--- src/rtl/cam_pkg.sv ---
// rtl/cam_pkg.sv - shared types, frame geometry and RGB565->RGB332 packing for the camera write path
package cam_pkg;

    // Capture FSM states
    typedef enum logic [1:0] {
        S_WAIT_FRAME = 2'd0,
        S_WAIT_START = 2'd1,
        S_BYTE_HI    = 2'd2,
        S_BYTE_LO    = 2'd3
    } cam_state_e;

    // Default frame geometry (QQVGA)
    localparam int H_PIX_DEF   = 160;
    localparam int V_LINES_DEF = 120;
    localparam int NPIX        = H_PIX_DEF * V_LINES_DEF;

    // hi = R4..R0 G5G4G3, lo = G2G1G0 B4..B0; keep the top bits of each channel
    function automatic logic [7:0] rgb565_to_332(input logic [7:0] hi, input logic [7:0] lo);
        return {hi[7:5], hi[2:0], lo[4:3]};
    endfunction

endpackage

--- src/rtl/rgb565_pack.sv ---
// rtl/rgb565_pack.sv - combinational RGB565 byte pair to RGB332 pixel
module rgb565_pack
    import cam_pkg::*;
(
    input  logic [7:0] hi,
    input  logic [7:0] lo,
    output logic [7:0] px332
);

    // Pure packing; shared with the VGA-side pattern generator
    always_comb begin
        px332 = rgb565_to_332(hi, lo);
    end

endmodule

--- src/rtl/cam_frame_writer.sv ---
// rtl/cam_frame_writer.sv - OV7670 RGB565 capture into the frame buffer write port as RGB332
module cam_frame_writer
    import cam_pkg::*;
#(
    parameter int AW      = 15,
    parameter int DW      = 8,
    parameter int H_PIX   = 160,
    parameter int V_LINES = 120
) (
    input  logic          clk,
    input  logic          rst_n,
    input  logic          enable,
    input  logic          vsync,
    input  logic          href,
    input  logic [7:0]    px_data,
    output logic [AW-1:0] mem_addr,
    output logic [DW-1:0] mem_data,
    output logic          mem_wr,
    output logic          frame_done,
    output logic          overflow
);

    // Counter is one bit wider than the address so it can reach NPIX
    localparam int          NPIX_P   = H_PIX * V_LINES;
    localparam logic [AW:0] NPIX_CNT = (AW+1)'(NPIX_P);
    localparam logic [AW:0] CNT_ONE  = (AW+1)'(1);

    cam_state_e    state;
    cam_state_e    state_nxt;
    logic [7:0]    hi_byte;
    logic [AW:0]   pix_cnt;
    logic [7:0]    packed_px;

    logic          frame_start;
    logic          latch_hi;
    logic          pixel_done;
    logic          frame_end;

    rgb565_pack u_pack (
        .hi    (hi_byte),
        .lo    (px_data),
        .px332 (packed_px)
    );

    // State register
    always_ff @(posedge clk or negedge rst_n) begin
        if (!rst_n) begin
            state <= S_WAIT_FRAME;
        end else begin
            state <= state_nxt;
        end
    end

    // Next-state: vsync high inside a frame ends it, ahead of any href activity
    always_comb begin
        state_nxt = state;
        case (state)
            S_WAIT_FRAME: begin
                if (enable && vsync) begin
                    state_nxt = S_WAIT_START;
                end
            end
            S_WAIT_START: begin
                if (!vsync) begin
                    state_nxt = S_BYTE_HI;
                end
            end
            S_BYTE_HI: begin
                if (vsync) begin
                    state_nxt = enable ? S_WAIT_START : S_WAIT_FRAME;
                end else if (href) begin
                    state_nxt = S_BYTE_LO;
                end
            end
            S_BYTE_LO: begin
                // Without href the line ended mid-pixel; the hi byte is simply abandoned
                if (vsync) begin
                    state_nxt = enable ? S_WAIT_START : S_WAIT_FRAME;
                end else begin
                    state_nxt = S_BYTE_HI;
                end
            end
            default: begin
                state_nxt = S_WAIT_FRAME;
            end
        endcase
    end

    // Output decode: one-cycle event strobes for the datapath
    always_comb begin
        frame_start = 1'b0;
        latch_hi    = 1'b0;
        pixel_done  = 1'b0;
        frame_end   = 1'b0;
        case (state)
            S_WAIT_START: frame_start = !vsync;
            S_BYTE_HI: begin
                frame_end = vsync;
                latch_hi  = !vsync && href;
            end
            S_BYTE_LO: begin
                frame_end  = vsync;
                pixel_done = !vsync && href;
            end
            default: ;
        endcase
    end

    // Hold the first byte of the pixel until its partner arrives
    always_ff @(posedge clk or negedge rst_n) begin
        if (!rst_n) begin
            hi_byte <= 8'h00;
        end else if (latch_hi) begin
            hi_byte <= px_data;
        end
    end

    // Pixel index and sticky overflow, both cleared at the VSYNC fall that starts a frame
    always_ff @(posedge clk or negedge rst_n) begin
        if (!rst_n) begin
            pix_cnt  <= '0;
            overflow <= 1'b0;
        end else if (frame_start) begin
            pix_cnt  <= '0;
            overflow <= 1'b0;
        end else if (pixel_done) begin
            if (pix_cnt < NPIX_CNT) begin
                pix_cnt <= pix_cnt + CNT_ONE;
            end else begin
                overflow <= 1'b1;
            end
        end
    end

    // Write port: strobe for one cycle per in-range pixel, address/data hold otherwise
    always_ff @(posedge clk or negedge rst_n) begin
        if (!rst_n) begin
            mem_wr   <= 1'b0;
            mem_addr <= '0;
            mem_data <= '0;
        end else begin
            mem_wr <= 1'b0;
            if (pixel_done && (pix_cnt < NPIX_CNT)) begin
                mem_wr   <= 1'b1;
                mem_addr <= pix_cnt[AW-1:0];
                mem_data <= DW'(packed_px);
            end
        end
    end

    // End-of-frame pulse on the VSYNC rise that closes a capture
    always_ff @(posedge clk or negedge rst_n) begin
        if (!rst_n) begin
            frame_done <= 1'b0;
        end else begin
            frame_done <= frame_end;
        end
    end

endmodule
--- config.mk ---
export PLATFORM = asap7
export DESIGN_NAME = cam_frame_writer
export DESIGN_NICKNAME = d
export VERILOG_FILES = /design/src/rtl/cam_pkg.sv /design/src/rtl/rgb565_pack.sv /design/src/rtl/cam_frame_writer.sv
export SDC_FILE = /design/constraint.sdc
export NUM_CORES = 1
export LEC_CHECK = 0
export CAP_MARGIN = 20
export CORE_MARGIN = 1
export CORE_UTILIZATION = 50
export CORNER = BC
export DETAILED_ROUTE_END_ITERATION = 10
export DONT_BUFFER_PORTS = 1
export PLACE_DENSITY = 0.68
export SLEW_MARGIN = 20
export SYNTH_ARGS = -nofsm -noshare
export SYNTH_HDL_FRONTEND = slang
export SYNTH_SLANG_ARGS = --single-unit
--- constraint.sdc ---
# times in ps, capacitances in fF
create_clock -name clk -period 644 [get_ports clk]
set_input_delay 64.4 -clock clk [delete_from_list [all_inputs] [get_ports clk]]
set_output_delay 64.4 -clock clk [all_outputs]
set_load 0.5 [all_outputs]
==> summary.md, run 1 <==
| Metric | Value |
|---|---|
| Grt ovf | `0` |
| Cell-internal power | `189.5 uW` |
| Simple logic cell fraction of the synthesized area | `0.1761` |
| Reg area | `18.95 um^2` |
| Status | `completed` |
| LEAKAGE | `0.01570 uW` |
| Htree depth | `2` |
| Fmax achieved | `3815 MHz` |
| Final worst path period share | `0.4070` |
| Wirelength per Cell | `1.601 um` |
| Max Slew Vio Count | `0` |
| Antenna Violating Nets Remaining | `0` |
| Crit path to | `pix_cnt[0]` |
| Worst-path cell chain | `NAND2x1 > AO221x2 > OR2x2 > INVx3 > AND2x2 > OA21x2` |
| Num CTS Buffers | `5` |
| Psw | `75.00 uW` |
| R2R cell count | `6` |
| Synthesized area | `33.04 um^2` |
| CP Data Arrival Time | `291 ps` |
| Worst slew margin | `0.6964` |
| RSZ-0062 raised after global routing | `no` |
| Library cells used by synthesis | `25` |
| # setup viols final | `0` |
| Via count | `1928` |
| Area contributors post-synth | `DFFASRHQNx1, OA21x2, NAND2x1, INVx1, OAI21x1` |
| Worst-margin pin slew | `97.15 ps` |
| Worst VDD drop | `1.834 mV` |
| Crit path max fanout | `44` |
| Worst endpoint required time | `672 ps` |
| Worst clock skew | `3.461 ps` |
| Crit start category | `flop` |
| Pin count of the biggest net entering global routing | `45` |
| Worst r2r dst | `pix_cnt[0]` |
| Critical register-to-register path startpoint | `pix_cnt[12]` |
| Type of the worst setup path | `flop to flop` |
| Number of synthesized register bits | `50` |
| Largest family of logic cells by synthesized area | `simple AND/OR/NAND/NOR gates` |
| PortBufs | `0` |
| Sequential fraction of the synthesis area | `0.5737` |
| Sw Ratio | `0.2836` |
| Dominant cell type by area after synthesis | `DFFASRHQNx1` |
| Vias in the first global route | `1834` |
| Maxcap violations | `0` |
| GRT Overall Usage | `0.06422` |
| Detailed Routing Iterations Pass 1 | `2` |
| Die area | `102.6 um^2` |
| Synthesis-to-finish area growth | `12.80%` |
| Post-synthesis average cell area | `0.1551 um^2` |
| Initial DRC Count | `34` |
| Die X | `10.13 um` |
| N_diodes | `0` |
| Vias/cell | `5.969` |
| Post-synthesis compound-gate area fraction | `0.1650` |
| DRC Markers | `0` |
| XOR/XNOR Fraction of Synth Area | `0.009709` |
| Layout Nets | `277` |
| Core area | `63.42 um^2` |
| Synthesis Warnings | `1` |
| Placer congestion estimate | `0.5058` |
| Adder-Cell Fraction of Synth Area | `0` |
| Fin Hold WS | `9.949 ps` |
| CTS Root Cell | `BUFx2` |
| Clk buf depth | `2` |
| Combinational share of power | `0.218` |
| Critical path's largest stage delay | `67 ps` |
| Hold Path Class | `primary input to asynchronous set/reset pin` |
| First-pass GRT wire length | `835 um` |
| Power Density | `7098 nW/um^2` |
| Layout cell share with drive strength beyond 1 | `0.2453` |
| Setup Fix Bufs, Post-CTS | `0` |
| IO Pins | `39` |
| CP max-delay cell | `DFFASRHQNx1` |
| Fillers | `368` |
| Commonest non-fill, non-tap cells in the layout | `DFFASRHQNx1, TIEHIx1, INVx1, OA21x2, NAND2x1` |
| Crit path from | `pix_cnt[12]` |
| Tmin final | `262.1 ps` |
| Starting Density | `0.5209` |
| Row count | `29` |
| Die H | `10.13 um` |
| Hold Fails Final Rpt | `0` |
| Post-DP HPWL | `343.7 um` |
| Multi-input gate area | `11.59 um^2` |
| Clock-pin slew on the worst setup and hold paths | `32 ps` |
| CTS tree | `done` |
| Final wirelength | `517 um` |
| Mapped Cells | `213` |
| Setup_tns | `0 ps` |
| Top cell type's share of synthesized area | `0.5737` |
| CP Capture Type | `flop` |
| CTS sink count | `50` |
| Flop pwr share | `0.533` |
| Reg-to-reg setup timing slack | `382 ps` |
| Clk pwr share | `0.249` |
| Worst skew pair latency | `41 ps` |
-- state kept, by name (all words and copies together), names as in the netlist --
signal / flops
mem_data: 8
mem_wr: 1
state: 2
overflow: 1
mem_addr: 15
frame_done: 1
hi_byte: 6
pix_cnt: 16
-- worst max-delay path: cells and delay by family, from the launching register on --
kind | cells | cell delay, ps
AOI/OAI and AO/OA | 2 | 51
buffers and inverters | 1 | 50
and+or+nand+nor | 3 | 76
DFF | 1 | 67
-- synth_stat cells --
master       instances
INVx3                1
NAND2x1             28
AND5x1               1
OR3x1                6
AND3x1               5
INVx1               34
OA21x2              29
XOR2x2               2
DFFASRHQNx1         50
NOR2x1               2
OR3x4                1
BUFx2                5
BUFx3                6
OR5x1                2
AND2x2               7
AO221x2              1
AOI21x1              3
TIEHIx1              1
OAI21x1             10
AO21x1               4
OR4x2                3
OR4x1                5
OR2x2                2
OA211x2              4
AND3x2               1
-- power groups by stage --
stage                     Clock (uW)  Combinational, uW  Sequential (uW)
after floorplan                    0               50.6              143
after global placement             0               55.3              144
after detailed placement           0               55.6              144
after CTS                       66.6               56.6              141
after global routing            69.2               62.1              142
final                           65.8               57.7              141
-- kinds of logic (layout without fill, tap and decap cells) --
kind of cell | count (synthesis) | in the layout
buf+inv | 46 | 49
compound gates | 51 | 51
other cells | 1 | 50
xor+xnor | 2 | 2
simple gates | 63 | 63
flops | 50 | 50
-- cell type report --
class                      instances  share of cell area
tie                               50             0.05869
timing repair buffer               6             0.01174
multi-input combinational        116              0.3110
clock buffer                       8             0.02269
tap                               58             0.04538
inverter                          35             0.04186
sequential                        50              0.5086
-- worst min-delay path by stage --
stage	end	cells past startpoint
floorplan	mem_addr[0]	1
global placement	mem_addr[0]	1
global route	mem_addr[5]	1
detailed placement	mem_addr[0]	1
finish	mem_addr[5]	1
CTS	hi_byte[2]	0
-- stage by stage --
stage	power, uW	cells	setup slack [ps]	util	area [um^2]
2_1_floorplan	193.7	262	427.0	-	35.18
3_3_place_gp	199.4	309	386.1	0.5674	35.98
3_5_place_dp	199.9	309	382.6	0.5674	35.98
4_1_cts	264.4	319	381.4	0.5830	36.97
5_1_grt	273.7	323	372.7	0.5876	37.27
6_report	264.5	323	381.9	0.5876	37.27
-- routing by layer --
layer,GRT usage,routed length (um),part of all wire
M2,0.1411,201,0.39
M3,0.1276,243,0.47
M4,0.02798,54,0.10
M5,0.01860,19,0.037
M6,0,0,0
M7,0,0,0
-- what timing repair did --
action	CTS	global route
resized for setup	0	0
endpoints found under the hold margin	11	17
hold buffers	2	4
(Power assumes the default switching activity.)
==> run 2: changes to the inputs <==
- clock period: 644 -> 256 ps (I/O delays scaled with it)
==> summary.md, run 2 (synthesis gave the netlist of run 1 again) <==
| Metric | Value |
|---|---|
| Post-route cell area | `38.51 um^2 (+3.3%)` |
| Die area | `102.6 um^2 (unchanged)` |
| Clock-pin slew on the worst setup and hold paths | `33 ps (about the same)` |
| Die H | `10.13 um (unchanged)` |
| Cell-internal power | `451.2 uW (+140%)` |
| Grt ovf | `0 (unchanged)` |
| Worst skew pair latency | `41 ps (about the same)` |
| Worst slew margin | `0.5123 (-0.1841)` |
| Status | `completed` |
| PortBufs | `0 (unchanged)` |
| CTS Root Cell | `BUFx2` |
| R2R cell count | `5 (-1)` |
| Resize count post-CTS | `0 (unchanged)` |
| Critical path's largest stage delay | `59 ps (-9 ps)` |
| # setup viols final | `0 (unchanged)` |
| Fmax achieved | `4288 MHz (+12%)` |
| GRT Overall Usage | `0.06467 (+0.0004496)` |
| Worst endpoint required time | `283 ps (-390 ps)` |
| Starting Density | `0.5209 (unchanged)` |
| DR top layer | `M5` |
| Initial DRC Count | `77 (+130%)` |
| Core area | `63.42 um^2 (unchanged)` |
| Most flops, register | `pix_cnt` |
| Slack of the critical path | `22.78 ps (-359.1 ps)` |
| DP Area | `36.39 um^2 (+1.1%)` |
| IO Pins | `39 (unchanged)` |
| Final std cells w/o fill | `342 (+5.9%)` |
| Placer congestion estimate | `0.5382 (+6.4%)` |
| DRC Markers | `0 (unchanged)` |
| Worst VDD drop | `3.976 mV (+120%)` |
| Flop pwr share | `0.551 (+0.018)` |
| Antenna Violating Nets Remaining | `0 (unchanged)` |
| Clk pwr share | `0.200 (-0.049)` |
| Psw | `191.7 uW (+160%)` |
| Maxcap violations | `0 (unchanged)` |
| CTS tree | `done` |
| Layout cell share with drive strength beyond 1 | `0.2958 (+0.05049)` |
| Vias in the first global route | `1900 (+3.6%)` |
| LEAKAGE | `0.01676 uW (+6.7%)` |
| Row count | `29 (unchanged)` |
| Layout Nets | `296 (+6.9%)` |
| Crit start category | `flop` |
| Htree depth | `2 (unchanged)` |
| Pre-CTS setup slack | `30.28 ps (-352.3 ps)` |
| CP max-delay cell | `DFFASRHQNx1` |
| Sw Ratio | `0.2981 (+0.01456)` |
| Die X | `10.13 um (unchanged)` |
| Wl on M2 | `186 um (-7.5%)` |
| Wirelength per Cell | `1.453 um (-9.2%)` |
| Power Density | `16700 nW/um^2 (+140%)` |
| Setup Fix Bufs, Post-CTS | `0 (unchanged)` |
| N_diodes | `0 (unchanged)` |
| M4 WL post-DR | `55 um (+1.9%)` |
| Final worst path period share | `0.9110 (+0.5040)` |
| Max Slew Vio Count | `0 (unchanged)` |
| Worst-path cell chain | `OR4x1 > OR4x1 > OR5x1 > OR3x1 > AOI21x1` |
| RSZ-0062 raised after global routing | `no` |
| Crit path max fanout | `6 (-86%)` |
| First-pass GRT wire length | `852 um (+2.0%)` |
| Setup_tns | `0 ps (unchanged)` |
| Num CTS Buffers | `5 (unchanged)` |
| Vias/cell | `5.898 (-1.2%)` |
| Synthesis-to-finish area growth | `16.55%` |
| CP Data Arrival Time | `260 ps (-30 ps)` |
| Clk buf depth | `2 (unchanged)` |
| Cell mode on critical path | `OR4x1` |
| Largest registers | `pix_cnt (16), mem_addr (15), mem_data (8)` |
| Max reg flops | `16 (unchanged)` |
| Commonest non-fill, non-tap cells in the layout | `DFFASRHQNx1, TIEHIx1, INVx1, OA21x2` |
| Hold Path Stages | `3` |
| Detailed Routing Iterations Pass 1 | `2 (unchanged)` |
| CTS sink count | `50 (unchanged)` |
| Power Total | `642.9 uW (+140%)` |
| Cts-stage hold buffer count | `21 (+19)` |
| Combinational share of power | `0.248 (+0.030)` |
| Hold Path Class | `primary input to flop` |
| Placed Cells incl. Taps | `313 (+1.3%)` |
| Post-DP HPWL | `340.8 um (-0.84%)` |
| Worst-margin pin slew | `156.1 ps (+58.92 ps)` |
| Hold Fails Final Rpt | `0 (unchanged)` |
| Pin count of the biggest net entering global routing | `51 (+13%)` |
| Final wirelength | `497 um (-3.9%)` |
| CP Capture Type | `flop` |
| M3 WL post-DR | `235 um (-3.3%)` |
| Worst clock skew | `4.343 ps (+0.8820 ps)` |
| Via count | `2017 (+4.6%)` |
| Tmin final | `233.2 ps (-28.91 ps)` |
| Type of the worst setup path | `flop to flop` |
-- run 2: cell count changes in the layout (fill, tap and decap cells not counted), sizes merged --
| cell | change |
|---|---|
| BUF | +18 |
| INV | +1 |
-- run 2: power by group through the flow --
| stage | sequential [uW] | clock [uW] | combinational (uW) |
|---|---|---|---|
| final | 354 | 129 | 160 |
| after global routing | 358 | 138 | 171 |
| after CTS | 355 | 132 | 162 |
| after detailed placement | 362 | 0 | 139 |
| after global placement | 362 | 0 | 139 |
| after floorplan | 360 | 0 | 127 |
-- run 2: worst paths after layout --
kind | start | end | slack (ps)
worst min register to register | mem_addr[0] | mem_addr[0] | 40
max in group asynchronous | rst_n | mem_addr[10] | 214
worst max register to register | pix_cnt[0] | pix_cnt[14] | 23
worst min-delay path | px_data[4] | mem_data[1] | 5
min in group asynchronous | rst_n | mem_data[6] | 10
worst max-delay path | pix_cnt[0] | pix_cnt[14] | 23
-- run 2: layout make-up --
cell class | instances | area (um^2)
Sequential cell | 50 | 18.95
Multi-Input combinational cell | 116 | 11.59
Inverter | 35 | 1.560
Clock inverter | 1 | 0.07290
Tap cell | 58 | 1.691
Clock buffer | 7 | 0.5103
Fill cell | 355 | 24.92
Tie cell | 50 | 2.187
Timing Repair Buffer | 25 | 1.939
-- run 2: worst max-delay path: cells and delay by family, from the launching register on --
| kind | cells | cell delay, ps |
|---|---|---|
| AND/OR/NAND/NOR | 4 | 150 |
| AO/OA/AOI/OAI | 1 | 9 |
| flip-flops | 1 | 59 |
-- run 2: metal layers --
| metal | track usage | vias to the layer above |
|---|---|---|
| M7 | 0 | - |
| M5 | 0.01986 | 0 |
| M3 | 0.1288 | 98 |
| M4 | 0.02879 | 27 |
| M2 | 0.1401 | 1116 |
| M6 | 0 | 0 |
| M1 | - | 776 |
-- run 2: stage by stage --
step,hold WS (ps),util
4_1_cts,4.810,0.6071
5_1_grt,2.456,0.6071
6_report,5.223,0.6071
2_1_floorplan,8.697,-
3_3_place_gp,9.614,0.5738
3_5_place_dp,9.557,0.5738
